==> src/rtl/uart_tx_dev.sv <==
// uart_tx_dev: memory-mapped 8N1 UART transmitter for the Bridge peripheral bus.
// The CPU pushes bytes into a small TX FIFO through the DATA register. A four-state
// FSM pops them and shifts each one out LSB first on tx: one start bit, eight data
// bits and one stop bit. Every bit lasts DIVISOR clock cycles.
// IRQ (when IE is set) reports that the FIFO is drained and the line is idle.
//
// Bus handshake: WE is a single-cycle write strobe. A write is accepted at the clock
// edge that ends the cycle in which WE is high. There is no ready or back-pressure
// signal; a DATA write into a full FIFO is dropped and recorded in the sticky
// overflow flag. Reads are purely combinational from Addr[3:2] and have no side
// effects.
module uart_tx_dev #(
    parameter int          FIFO_DEPTH = 8,
    parameter logic [15:0] DIV_RESET  = 16'd16
) (
    input  logic        clk,
    input  logic        reset,
    input  logic        WE,
    input  logic [31:2] Addr,
    input  logic [31:0] Din,
    output logic [31:0] Dout,
    output logic        IRQ,
    output logic        tx
);

    localparam int AW = (FIFO_DEPTH > 1) ? $clog2(FIFO_DEPTH) : 1;
    localparam int CW = AW + 1;

    localparam logic [1:0] OFF_DATA   = 2'd0;
    localparam logic [1:0] OFF_STATUS = 2'd1;
    localparam logic [1:0] OFF_CTRL   = 2'd2;
    localparam logic [1:0] OFF_DIV    = 2'd3;

    typedef enum logic [1:0] {
        S_IDLE  = 2'd0,
        S_START = 2'd1,
        S_DATA  = 2'd2,
        S_STOP  = 2'd3
    } state_t;

    // ---------------------------------------------------------------------
    // Register state
    // ---------------------------------------------------------------------
    logic [7:0]    r_mem [FIFO_DEPTH];
    logic [AW-1:0] r_wr_ptr;
    logic [AW-1:0] r_rd_ptr;
    logic [CW-1:0] r_count;
    logic          r_ovf;
    logic          r_en;
    logic          r_ie;
    logic [15:0]   r_div;
    logic          r_irq;

    state_t        r_state;
    logic [7:0]    r_shift;
    logic [15:0]   r_cnt;
    logic [15:0]   r_bitlen;
    logic [2:0]    r_bit_idx;
    logic          r_tx;

    // ---------------------------------------------------------------------
    // Combinational helpers
    // ---------------------------------------------------------------------
    logic [1:0]    w_off;
    logic          w_wr_data;
    logic          w_wr_status;
    logic          w_wr_ctrl;
    logic          w_wr_div;
    logic          w_full;
    logic          w_empty;
    logic          w_push;
    logic          w_drop;
    logic          w_pop;
    logic [7:0]    w_head;
    logic [15:0]   w_div_eff;
    logic          w_cnt_done;
    logic          w_busy;
    logic [7:0]    w_count8;

    state_t        w_state_next;
    logic [7:0]    w_shift_next;
    logic [15:0]   w_cnt_next;
    logic [15:0]   w_bitlen_next;
    logic [2:0]    w_idx_next;
    logic          w_tx_next;

    // Upper address bits and upper data bits are not decoded.
    logic          w_unused;

    assign w_unused    = ^{Addr[31:4], Din[31:16]};

    assign w_off       = Addr[3:2];
    assign w_wr_data   = WE && (w_off == OFF_DATA);
    assign w_wr_status = WE && (w_off == OFF_STATUS);
    assign w_wr_ctrl   = WE && (w_off == OFF_CTRL);
    assign w_wr_div    = WE && (w_off == OFF_DIV);

    // Full is sampled before the edge, so a push into a full FIFO is dropped
    // even when the FSM pops in the same cycle.
    assign w_full      = (r_count == CW'(FIFO_DEPTH));
    assign w_empty     = (r_count == '0);
    assign w_push      = w_wr_data && !w_full;
    assign w_drop      = w_wr_data && w_full;

    assign w_head      = r_mem[r_rd_ptr];
    assign w_div_eff   = (r_div == 16'd0) ? 16'd1 : r_div;
    assign w_cnt_done  = (r_cnt == 16'd0);
    assign w_busy      = (r_state != S_IDLE);
    assign w_count8    = 8'(r_count);

    assign tx          = r_tx;
    assign IRQ         = r_irq;

    // ---------------------------------------------------------------------
    // FIFO storage (no reset needed: contents are meaningless while count=0)
    // ---------------------------------------------------------------------
    // Write the pushed byte into the slot at the write pointer.
    always_ff @(posedge clk) begin
        if (w_push) begin
            r_mem[r_wr_ptr] <= Din[7:0];
        end
    end

    // FIFO pointers and occupancy; push and pop in the same cycle leave count unchanged.
    always_ff @(posedge clk) begin
        if (reset) begin
            r_wr_ptr <= '0;
            r_rd_ptr <= '0;
            r_count  <= '0;
        end else begin
            if (w_push) begin
                r_wr_ptr <= r_wr_ptr + AW'(1);
            end
            if (w_pop) begin
                r_rd_ptr <= r_rd_ptr + AW'(1);
            end
            case ({w_push, w_pop})
                2'b10:   r_count <= r_count + CW'(1);
                2'b01:   r_count <= r_count - CW'(1);
                default: r_count <= r_count;
            endcase
        end
    end

    // ---------------------------------------------------------------------
    // Control registers
    // ---------------------------------------------------------------------
    // CTRL, DIVISOR and the sticky overflow flag; any STATUS write clears overflow.
    always_ff @(posedge clk) begin
        if (reset) begin
            r_en  <= 1'b0;
            r_ie  <= 1'b0;
            r_div <= DIV_RESET;
            r_ovf <= 1'b0;
        end else begin
            if (w_wr_ctrl) begin
                r_en <= Din[0];
                r_ie <= Din[1];
            end
            if (w_wr_div) begin
                r_div <= Din[15:0];
            end
            if (w_drop) begin
                r_ovf <= 1'b1;
            end else if (w_wr_status) begin
                r_ovf <= 1'b0;
            end
        end
    end

    // Registered interrupt: FIFO drained and transmitter idle, gated by IE.
    always_ff @(posedge clk) begin
        if (reset) begin
            r_irq <= 1'b0;
        end else begin
            r_irq <= r_ie && w_empty && (r_state == S_IDLE);
        end
    end

    // ---------------------------------------------------------------------
    // Transmit FSM
    // ---------------------------------------------------------------------
    // FSM state and datapath registers; reset aborts any frame and idles the line high.
    always_ff @(posedge clk) begin
        if (reset) begin
            r_state   <= S_IDLE;
            r_shift   <= 8'd0;
            r_cnt     <= 16'd0;
            r_bitlen  <= 16'd1;
            r_bit_idx <= 3'd0;
            r_tx      <= 1'b1;
        end else begin
            r_state   <= w_state_next;
            r_shift   <= w_shift_next;
            r_cnt     <= w_cnt_next;
            r_bitlen  <= w_bitlen_next;
            r_bit_idx <= w_idx_next;
            r_tx      <= w_tx_next;
        end
    end

    // Next-state logic. The bit length is latched when a frame starts, so a
    // DIVISOR write mid-frame only affects the next frame. The counter is loaded
    // with bitlen-1 and each bit ends when the counter reaches zero.
    always_comb begin
        w_state_next  = r_state;
        w_pop         = 1'b0;
        w_shift_next  = r_shift;
        w_cnt_next    = r_cnt;
        w_bitlen_next = r_bitlen;
        w_idx_next    = r_bit_idx;
        w_tx_next     = r_tx;

        case (r_state)
            S_IDLE: begin
                w_tx_next = 1'b1;
                if (r_en && !w_empty) begin
                    w_state_next  = S_START;
                    w_pop         = 1'b1;
                    w_shift_next  = w_head;
                    w_bitlen_next = w_div_eff;
                    w_cnt_next    = w_div_eff - 16'd1;
                    w_tx_next     = 1'b0;
                end
            end

            S_START: begin
                if (w_cnt_done) begin
                    w_state_next = S_DATA;
                    w_tx_next    = r_shift[0];
                    w_idx_next   = 3'd0;
                    w_cnt_next   = r_bitlen - 16'd1;
                end else begin
                    w_cnt_next   = r_cnt - 16'd1;
                end
            end

            S_DATA: begin
                if (w_cnt_done) begin
                    w_cnt_next = r_bitlen - 16'd1;
                    if (r_bit_idx == 3'd7) begin
                        w_state_next = S_STOP;
                        w_tx_next    = 1'b1;
                    end else begin
                        w_shift_next = {1'b0, r_shift[7:1]};
                        w_tx_next    = r_shift[1];
                        w_idx_next   = r_bit_idx + 3'd1;
                    end
                end else begin
                    w_cnt_next = r_cnt - 16'd1;
                end
            end

            S_STOP: begin
                if (w_cnt_done) begin
                    if (r_en && !w_empty) begin
                        // Back-to-back: the next start bit follows with no idle gap.
                        w_state_next  = S_START;
                        w_pop         = 1'b1;
                        w_shift_next  = w_head;
                        w_bitlen_next = w_div_eff;
                        w_cnt_next    = w_div_eff - 16'd1;
                        w_tx_next     = 1'b0;
                    end else begin
                        w_state_next  = S_IDLE;
                        w_tx_next     = 1'b1;
                    end
                end else begin
                    w_cnt_next = r_cnt - 16'd1;
                end
            end

            default: begin
                w_state_next = S_IDLE;
                w_tx_next    = 1'b1;
            end
        endcase
    end

    // ---------------------------------------------------------------------
    // Read mux
    // ---------------------------------------------------------------------
    // Combinational read data selected by the register offset.
    always_comb begin
        Dout = 32'd0;
        case (w_off)
            OFF_DATA:   Dout = 32'd0;
            OFF_STATUS: Dout = {16'd0, w_count8, 4'd0, r_ovf, w_empty, w_full, w_busy};
            OFF_CTRL:   Dout = {30'd0, r_ie, r_en};
            OFF_DIV:    Dout = {16'd0, r_div};
            default:    Dout = 32'd0;
        endcase
    end

endmodule

==> config.mk <==
export PLATFORM = ihp-sg13g2
export DESIGN_NAME = uart_tx_dev
export DESIGN_NICKNAME = d
export VERILOG_FILES = /design/src/rtl/uart_tx_dev.sv
export SDC_FILE = /design/constraint.sdc
export NUM_CORES = 1
export LEC_CHECK = 0
export BUFFER_PORTS_ARGS = -buffer_cell sg13g2_buf_2
export CAP_MARGIN = 20
export CORE_ASPECT_RATIO = 1.2
export CORE_UTILIZATION = 45
export CTS_BUF_LIST = sg13g2_buf_2 sg13g2_buf_4 sg13g2_buf_8
export DETAILED_ROUTE_END_ITERATION = 10
export GPL_TIMING_DRIVEN = 0
export HOLD_SLACK_MARGIN = 0.12
export MAX_ROUTING_LAYER = Metal4
export PLACE_DENSITY = 0.61
export SLEW_MARGIN = 10
export SYNTH_ARGS = -nofsm -noshare
export SYNTH_HDL_FRONTEND = slang
export SYNTH_SLANG_ARGS = --single-unit
==> constraint.sdc <==
create_clock -name clk -period 2.3 [get_ports clk]
set_input_delay 0.69 -clock clk [delete_from_list [all_inputs] [get_ports clk]]
set_output_delay 0.69 -clock clk [all_outputs]
set_load 0.05 [all_outputs]
======== After elaboration in Yosys (flattened, before gate mapping) ========
Memory sizes are Yosys's and may differ from the RTL's. A register that Yosys moved wholly into a read port is not among the register bits.
Cells that the tools add are included.
storage, ports and cells
  register bits ........................... 76
  bits in writable memories ............... 64
  output and inout bits ................... 34
  memories ................................ 1
operators by class
  $add $sub $neg .......................... 8
  eq/ne operators ......................... 16
  mux-type cells .......................... 41
  reduce and logical (&&, ||, !) cells .... 28
memory list
  memory  depth  width  rd ports  clocked after Yosys merged registers in  write ports  RTL line  text
  r_mem   8      8      1         1                                        1            44        logic [7:0] r_mem [FIFO_DEPTH];
operators with widths
  operator                                                                number
  32-bit case mux with 4 select lines                                     1
  16-bit two-way mux                                                      6
  16-bit case mux with 3 select lines                                     1
  16-bit by 1-bit subtractor with 16-bit output (second input constant)   3
  16-bit zero test                                                        2
  8-bit two-way mux                                                       4
  16-bit case mux with 2 select lines                                     1
  8-bit case mux with 3 select lines                                      1
  3-bit two-way mux                                                       5
  1-bit two-way mux                                                       12
  2-bit equality test (second input constant)                             5
  2-bit two-way mux                                                       5
  2-bit inequality test (second input constant)                           5
  2-bit nonzero test                                                      5
  3-bit by 1-bit adder with 3-bit output (second input constant)          3
  1-bit logical AND                                                       9
  2-bit case mux with 4 select lines                                      1
  4-bit case mux with 2 select lines                                      1
  4-bit AND reduction                                                     2
  2-bit by 1-bit equality test with 1-bit output (second input constant)  3
  3-bit case mux with 2 select lines                                      1
  5-bit AND reduction                                                     1
  4-bit by 1-bit adder with 4-bit output (second input constant)          1
  4-bit equality test (second input constant)                             1
  other kinds (12)                                                        14

======== Depth between registers and ports, before layout ========
Gate-level depths: netlist of run 1.
  depth in word-level cells ............... 8
  depth in mapped cells ................... 10
  gate-level depth less buffers ........... 6

======== Worst setup path before layout of run 1 ========
Ideal clock, no wire load.
  path kind ............................... in2out
  from .................................... input port Addr[3] (netlist name)
  to ...................................... output port Dout[9]
  arrival ................................. 1.401 ns
  setup slack ............................. 0.209 ns
  stages .................................. 4
  path buffers ............................ 2
  cell sequence ........................... buf_1 buf_1 nand2_1 a21oi_1
between the ends
  cells in the longest elaborated chain, start to end .. 2
  elaborated cells between the ends (all ways) .. 5
  those cells by class .................... eq/ne: 3; mux: 1; reduce/logical: 1
ends and longest elaborated chain
  element                                            RTL line  text
  start: declaration                                 19        input logic [31:2] Addr,
  2-bit equality test, or another cell as far along  286       case (w_off)
  32-bit case mux with 4 select lines (*)            286
  end: declaration                                   21        output logic [31:0] Dout,
Every way passes the cells marked *; elsewhere a longest branch is shown, timed or not. The select of a mux whose other input is x is not followed.

======== Worst setup path in the final report of run 1 ========
  from .................................... input port Addr[3] (netlist name)
  to ...................................... output port Dout[5]
Same word-level chain as after synthesis.

==> reports/results.ini, run 1 <==
[finish]
final_cells = 1142
antenna_cells = 0
final_util_pct = 55.5
layout_common_cells = dfrbpq_1, tiehi, buf_1
seq_area_mm2 = 0.00701
syn_to_final_growth_pct = 20.4
nets = 1194
multi_input_area_mm2 = 0.00656
nFillCells = 1756
drive_above_1_share_pct = 8.67

[status]
violations = max-fanout violations
outcome = finished, violations left

[timing]
max_freq_mhz = 452
rsz0062_at_grt = false
slew_viol_final = 0
tightest_slew_ns = 0.407
setup_viol = 0
hold_viol = 0
fin_crit_ns = 2.21
fin_crit_sh_pct = 96.3
finClkSkew_ns = 0.00712
max-slew-margin-rel_pct = 83.8
fanout_violations = 1

[die]
chipWidth_um = 199
start_util_pct = 46.1
fp-row-count = 51
dieArea_mm2 = 0.0462
ioPinCount = 99
n_tap_cell = 0
core_area_mm2 = 0.0316
die_y_um = 232

[global_routing]
grt-ovfl-total = 0
track_usage_pct = 12.4
antenna_found_initial = 0
grt_pass1_wl_um = 47200
grt_pass1_vias = 6837
grt_max_degree = 17

[power]
p_leak_nw = 961
pwr-share-clk_pct = 35.9
swShare_pct = 19.7
comb_power_share_pct = 11.0
power_frac_seq_pct = 53.2
power.internal_mw = 5.39
peakVddDrop_uv = 5170
powerDensity_mw_per_mm2 = 384
power.total_mw = 6.72
p_switching_mw = 1.33

[critical_path]
path_cells = buf_1, buf_2, and2_1, buf_1, buf_4, and2_1, buf_2
worstPathArrival_ns = 1.52
crit_path_end_kind = primary output
cp_max_fo = 8
worst_setup_path_start_kind = primary input
cp_num_buf_inv = 5
critPathTopFamily = buffers and inverters
critPathMaxStageDelay_ns = 0.15
crit_required_ns = 1.61
cp_slowest_cell = buf_4
critPathKind = primary input to primary output

[place]
io_buffers = 27
dp_hpwl_um = 23700
place_congestion = 0.569
placedCellCount = 1076

[cts]
numCtsBuffers = 49
insertion_delay_ns = 0.30
cts_hold_buf = 0
htreeDepth = 5
cts_root_buf = buf_8
cts_tree = done
clkSinkCount = 143
clockBufferDepth = 3
cts.reportedPaths.clkPinSlew_ns = 0.02

[logic_synthesis]
syn_area_per_cell_um2 = 17.2
synth_cell_types = 35
ys_seq_elements = 143
synth_area_mm2 = 0.0146
postSynthCellCount = 848
ys_warn_count = 1
synth-seq-area-share_pct = 48.1

[route]
via_per_inst = 5.84
ant_nets = 0
drt-total-wl_um = 30600
dr_total_vias = 6671
wl_per_cell_um = 26.8
first_pass_iters = 6
drc = 0
drt-initial-drc-count = 368

[job]
maxCapViolations = 0

[worst_hold_path]
holdCritPathClass = flip-flop to flip-flop

-- area by class of cell --
cell class	count	share of cell area, %
flip-flops and latches	143	40.0
clock inverters	15	0.466
multi-input cells	579	37.4
repair buffers	73	3.35
inverters	18	0.559
plain buffers	106	5.03
clock buffers	49	6.59
tie cells	159	6.58
-- kinds of logic (layout without fill, tap and decap cells) --
group	after synthesis	count (layout)	synth area share [%]
buffers and inverters	124	261	6.73
muxes	92	92	13.7
AOI/OAI and AO/OA	149	149	9.82
xor gates and xnor gates	28	28	2.79
DFF	143	143	48.1
and+or+nand+nor	310	310	18.8
other	2	159	0.0997
-- synthesized netlist by cell type --
| cell type | count | area share (%) |
|---|---|---|
| mux4_1 | 16 | 4.2 |
| o21ai_1 | 70 | 4.4 |
| tielo | 1 | 0.050 |
| nor4_1 | 13 | 0.97 |
| nor4_2 | 3 | 0.45 |
| a221oi_1 | 5 | 0.50 |
| nand3_1 | 31 | 1.9 |
| and3_1 | 5 | 0.44 |
| nand2b_1 | 19 | 1.2 |
| tiehi | 1 | 0.050 |
| a21oi_1 | 54 | 3.4 |
| buf_1 | 92 | 4.6 |
| a21o_1 | 8 | 0.70 |
| inv_1 | 18 | 0.67 |
| mux2_1 | 76 | 9.5 |
| buf_4 | 4 | 0.40 |
| nand4_1 | 5 | 0.37 |
| xnor2_1 | 19 | 1.9 |
| nand3b_1 | 11 | 0.96 |
| nor3_1 | 17 | 1.1 |
| nor2b_1 | 14 | 0.87 |
| buf_8 | 2 | 0.32 |
| dfrbpq_1 | 143 | 48 |
| buf_2 | 7 | 0.44 |
| nand2_1 | 108 | 5.4 |
| buf_16 | 1 | 0.31 |
| nor2_1 | 43 | 2.1 |
| nand2_2 | 1 | 0.075 |
| nor3_2 | 2 | 0.22 |
| and2_1 | 16 | 1.0 |
| or3_1 | 6 | 0.52 |
| or2_1 | 11 | 0.69 |
| or4_1 | 5 | 0.50 |
| xor2_1 | 9 | 0.90 |
| a22oi_1 | 12 | 0.89 |
-- registers in the layout (all words and copies together), names as in the netlist, 2 cells and up, named ones only --
signal     cells
r_rd_ptr       3
r_div         16
r_state        2
r_mem         64
r_bit_idx      3
r_cnt         16
r_count        4
r_wr_ptr       3
r_shift        8
r_bitlen      16
-- tightest hold or removal path: stages (launching register included) --
cell	delay [ns]
dfrbpq_1	0.18
nand2_1	0.04
a21oi_1	0.05
-- what timing repair did --
item,CTS,global route
pin swaps,0,1
resized for setup,1,3
endpoints found under the setup margin,6,12
setup buffers,0,2
cloned,0,0
-- routing by layer --
layer | routed length (um) | global-route usage [%] | up-vias
Metal4 | 1560 | 0.319 | 0
Metal2 | 17200 | 24.4 | 3047
Metal1 | - | - | 3449
Metal5 | 0 | - | -
Metal3 | 11800 | 12.4 | 175
-- power groups by stage --
stage	clock [mW]	combinational, mW	sequential, mW
6_report	2.41	0.737	3.57
5_1_grt	2.55	0.816	3.58
2_1_floorplan	0	0.530	3.59
4_1_cts	2.43	0.727	3.57
3_3_place_gp	0	0.682	3.60
3_5_place_dp	0	0.722	3.60
-- per-stage QoR --
step                TNS (ns)  instance area [um2]  hold WS, ns  worst slack (ns)
floorplan                  0                15700        0.269             0.209
global placement           0                15900        0.290             0.104
detailed placement    -0.685                16300        0.289           -0.0626
CTS                        0                17500        0.298           0.00525
global route               0                17500        0.316            0.0115
finish                     0                17500        0.300            0.0853
-- final timing paths --
| path | start | to | slack (ns) | cells after the start |
|---|---|---|---|---|
| hold reg to reg | r_shift[7]$_SDFFE_PP0P_ | r_shift[7]$_SDFFE_PP0P_ | 0.30 | 2 |
| setup / recovery | Addr[3] | Dout[5] | 0.09 | 7 |
| setup reg to reg | r_cnt[4]$_SDFF_PP0_ | r_rd_ptr[2]$_SDFFE_PP0P_ | 0.17 | 11 |
| hold / removal | r_shift[7]$_SDFFE_PP0P_ | r_shift[7]$_SDFFE_PP0P_ | 0.30 | 2 |
Power figures use the tool's default switching activity.
==> run 2, diff against run 1 <==
Settings changed: CORE_UTILIZATION 45 to 60, PLACE_DENSITY 0.61 to 0.8.
==> run 2 against run 1 <==
The flow still finishes with violations (max-fanout violations). Final area is essentially flat. Routed wire length is 1.2% lower. Critical path depth unchanged. Worst setup slack worse by 0.0062 ns. Largest cell class unchanged. Register-to-register slack improved by 0.08 ns. Sequential share of layout area about the same. Power is 0.35% higher. Fmax shrank 0.28%. Hold slack improved by 0.0018 ns. Clock skew is 0.00083 ns higher. Via count rose by 2.3%.
==> reports/results.ini, run 2 (synthesis results as in run 1) <==
[critical_path]
cp_max_fo = 8
critPathKind = primary input to primary output
worstReg2RegStart = r_cnt[0]$_SDFF_PP0_
crit_path_end_kind = primary output
path_cells = buf_1, buf_2, and2_1, buf_1, buf_4, and2_1, buf_2
crit_required_ns = 1.61
rr_endpoint = r_rd_ptr[2]$_SDFFE_PP0P_
worst_setup_path_start_kind = primary input
regToRegSetupSlack_ns = 0.25
reg2reg_depth = 12
worstPathArrival_ns = 1.53
cp_slowest_cell = buf_4
critPathMaxStageDelay_ns = 0.15

[status]
outcome = finished, violations left
violations = max-fanout violations

[finish]
nets = 1194
antenna_cells = 0
drive_above_1_share_pct = 8.76
design_area_mm2 = 0.0175
top_register = r_mem
final_cells = 1142
largest_reg_flops = 64
layout_common_cells = dfrbpq_1, tiehi, buf_1
final_util_pct = 74.5
syn_to_final_growth_pct = 20.5

[global_routing]
grt_max_degree = 17
grt_pass1_wl_um = 46400
grt-ovfl-total = 0
track_usage_pct = 15.6
grt_pass1_vias = 6760
antenna_found_initial = 0

[timing]
tns_ns = 0
fanout_violations = 1
rsz0062_at_grt = false
slew_viol_final = 0
max_freq_mhz = 450
worst_slack_ns = 0.0791
whs_ns = 0.302
finClkSkew_ns = 0.00795
fin_crit_ns = 2.22
fin_crit_sh_pct = 96.6
max-slew-margin-rel_pct = 83.7
tightest_slew_ns = 0.409
hold_viol = 0
setup_viol = 0

[route]
via_per_inst = 5.98
drt-total-wl_um = 30300
drt-initial-drc-count = 359
drc = 0
ant_nets = 0
wl_per_cell_um = 26.5
first_pass_iters = 5
dr_total_vias = 6826

[worst_hold_path]
worstHoldStart = r_ie$_SDFFE_PP0P_
worst_hold_path.endpoint = IRQ$_SDFF_PP0_
min_path_cells = 2
holdCritPathClass = flip-flop to flip-flop

[die]
chipWidth_um = 177
ioPinCount = 99
core_area_mm2 = 0.0236
die_y_um = 206
n_tap_cell = 0
fp-row-count = 44
start_util_pct = 61.8
dieArea_mm2 = 0.0364

[job]
maxCapViolations = 0

[cts]
cts_hold_buf = 0
clockBufferDepth = 3
insertion_delay_ns = 0.30
clkSinkCount = 143
htreeDepth = 5
cts_tree = done
numCtsBuffers = 49
cts.reportedPaths.clkPinSlew_ns = 0.03
cts_root_buf = buf_8

[place]
dp_hpwl_um = 22900
place_congestion = 0.565
post_dp_cell_area_mm2 = 0.0163
place_ws_ns = -0.0461
placedCellCount = 1076
io_buffers = 27

[power]
power.total_mw = 6.75
p_leak_nw = 479
peakVddDrop_uv = 12200
powerDensity_mw_per_mm2 = 385

## run 2: cell types whose count changed in the layout (fill, tap and decap cells not counted)
cell	previous run	this run
nor4_2	3	4
nor4_1	13	12
## run 2: timing repair
item                       CTS  global route
gates resized for setup      1             4
pin swaps                    0             1
setup buffers                0             2
setup endpoints to repair    6             9
hold endpoints to repair     0             0
## run 2: worst max-delay path, delay by kind of cell
family | cells | cell delay [ns]
buffers and inverters | 5 | 0.64
and+or+nand+nor | 2 | 0.20
## run 2: report_power, final
group	switching [mW]	internal (mW)
Sequential	0.0491	3.53
Clock	0.850	1.58
Combinational	0.451	0.291
Total	1.35	5.39
## run 2: cell type report
| cell class | count | area (um2) |
|---|---|---|
| tie | 159 | 1150 |
| fill | 1053 | 6010 |
| timing repair buffer | 73 | 588 |
| buffer | 106 | 882 |
| multi-input combinational | 579 | 6570 |
| sequential | 143 | 7010 |
| clock buffer | 49 | 1160 |
| clock inverter | 15 | 81.6 |
| inverter | 18 | 98.0 |
## run 2: worst max path at each step
stage                     endpoint    start  depth (start not counted)  slack, ns
after floorplan            Dout[9]  Addr[3]                          4       0.21
after global placement     Dout[4]  Addr[3]                          5       0.13
after detailed placement  Dout[13]  Addr[3]                          7      -0.05
after CTS                 Dout[13]  Addr[3]                          7       0.02
after global routing      Dout[13]  Addr[3]                          7       0.02
final                     Dout[13]  Addr[3]                          7       0.08
## run 2: layer usage
layer   global-route usage, %  wire (um)
Metal3                   15.2      11400
Metal2                   29.8      16400
Metal5                      -          0
Metal4                   1.84       2480
==> run 3, diff against run 2 <==
Settings changed: CELL_PAD_IN_SITES_DETAIL_PLACEMENT from default to 2, CELL_PAD_IN_SITES_GLOBAL_PLACEMENT from default to 2, CORE_UTILIZATION 60 to 41, CTS_CLUSTER_SIZE from default to 5.
==> run 3 against run 2 <==
The flow still finishes with violations (max-fanout violations). Cell count hardly changed. Hold slack better by 0.0038 ns. Register-to-register slack worse by 0.08 ns. Sequential share of layout area hardly changed. Largest cell class unchanged.
==> reports/results.ini, run 3 (synthesis results as in run 1) <==
[timing]
fanout_violations = 1
rsz0062_at_grt = false
tightest_slew_ns = 0.398
finClkSkew_ns = 0.00843
setup_viol = 0
worst_slack_ns = 0.0572
max_freq_mhz = 446
fin_crit_sh_pct = 97.5
slew_viol_final = 0
hold_viol = 0
whs_ns = 0.306
fin_crit_ns = 2.24
max-slew-margin-rel_pct = 84.1

[cts]
cts_tree = done
clockBufferDepth = 3
insertion_delay_ns = 0.31
clkSinkCount = 143
cts.reportedPaths.clkPinSlew_ns = 0.03
htreeDepth = 5
cts_hold_buf = 0
numCtsBuffers = 49
cts_root_buf = buf_8

[global_routing]
grt-ovfl-total = 0
grt_max_degree = 17
grt_pass1_vias = 7348
track_usage_pct = 13.3
antenna_found_initial = 0
grt_pass1_wl_um = 53900

[route]
drc = 0
wl_per_cell_um = 30.7
dr_wl_metal3_um = 13100
routedLengthmetal2_um = 21100
metal4_length_um = 953
ant_nets = 0
first_pass_iters = 4
dr_total_vias = 6717
via_per_inst = 5.88
drt-total-wl_um = 35100
drt-initial-drc-count = 420

[critical_path]
crit_path_end_kind = primary output
worst_setup_path_start_kind = primary input
reg2reg_depth = 13
cp_max_fo = 8
cp_num_buf_inv = 5
critPathKind = primary input to primary output
cp_slowest_cell = buf_2
worstReg2RegStart = r_cnt[0]$_SDFF_PP0_
critPathTopFamily = buffers and inverters
rr_endpoint = r_rd_ptr[2]$_SDFFE_PP0P_
crit_required_ns = 1.61
crit_cells = 7
critPathMaxStageDelay_ns = 0.14
regToRegSetupSlack_ns = 0.17
path_cells = buf_1, buf_2, and2_1, buf_1, buf_4, and2_1, buf_4
worstPathArrival_ns = 1.55

[finish]
largest_reg_flops = 64
antenna_cells = 0
top_register = r_mem
final_cells = 1143
layout_common_cells = dfrbpq_1, tiehi, buf_1
syn_to_final_growth_pct = 20.6
nets = 1195
final_util_pct = 50.2
drive_above_1_share_pct = 8.84

[place]
place_congestion = 0.557
place_ws_ns = -0.0604
dp_hpwl_um = 26600
io_buffers = 27
placedCellCount = 1076

[worst_hold_path]
min_path_cells = 2
worst_hold_path.endpoint = r_shift[2]$_SDFFE_PP0P_
worstHoldStart = r_shift[2]$_SDFFE_PP0P_
holdCritPathClass = flip-flop to flip-flop

[die]
chipWidth_um = 207
fp-row-count = 54
dieArea_mm2 = 0.0500
start_util_pct = 41.6
n_tap_cell = 0
core_area_mm2 = 0.0350
ioPinCount = 99
die_y_um = 241

[status]
outcome = finished, violations left
violations = max-fanout violations

[power]
peakVddDrop_uv = 7660
powerDensity_mw_per_mm2 = 388
p_leak_nw = 1140

[job]
maxCapViolations = 0

==> run 3: cell count changes in the layout (fill, tap and decap cells not counted), sizes merged <==
| cell | delta |
|---|---|
| buf | +1 |
==> run 3: final cells by class <==
cell class | instances | area, um2
buffer | 106 | 882
clock buffer | 49 | 1160
clock inverter | 15 | 81.6
fill | 2246 | 17400
inverter | 18 | 98.0
multi-input combinational | 579 | 6570
sequential | 143 | 7010
tie | 159 | 1150
timing repair buffer | 74 | 602
==> run 3: worst max-delay path by stage <==
stage	slack [ns]	to	startpoint
after floorplan	0.21	Dout[9]	Addr[3]
after global placement	0.08	Dout[4]	Addr[3]
after detailed placement	-0.06	Dout[4]	Addr[3]
after CTS	0.02	flip-flop	r_cnt[0]$_SDFF_PP0_
after global routing	0.003	Dout[4]	Addr[3]
final	0.06	Dout[4]	Addr[3]
==> run 3: metrics by stage <==
stage / TNS (ns) / instance area [um2] / total power, mW
after floorplan: 0 / 15700 / 4.12
after global placement: 0 / 15900 / 4.30
after detailed placement: -0.294 / 16300 / 4.35
after CTS: 0 / 17500 / 6.82
after global routing: 0 / 17600 / 7.05
final: 0 / 17600 / 6.81
==> run 3: worst reg2reg max path: stages, from the launching register on <==
cell and delay (ns):
dfrbpq_1 0.18, buf_8 0.09, nor4_2 0.12, buf_2 0.14, nand2_2 0.05, buf_4 0.09
buf_1 0.20, nor4_2 0.28, or2_1 0.16, buf_8 0.09, buf_16 0.07, buf_1 0.21
nand3_1 0.15, mux2_1 0.17
==> run 3: repair_timing <==
action                                 4_1_cts  5_1_grt
endpoints found under the hold margin        0        0
setup buffers                                0        3
pin swaps                                    0        1
resized for setup                            2        4
setup endpoints to repair                    8       10
==> run 3: where the power goes <==
part	total [mW]	internal, mW	switching [mW]
Clock	2.47	1.58	0.890
Sequential	3.58	3.53	0.0491
Combinational	0.764	0.293	0.471
Total	6.81	5.40	1.41
==> run 3: layer usage <==
layer / GRT usage [%] / share of wire [%] / vias to the layer above
Metal1: - / - / 3452
Metal2: 26.5 / 60 / 3180
Metal3: 12.9 / 37 / 85
Metal4: 0.474 / 2.7 / 0
Metal5: - / 0 / -
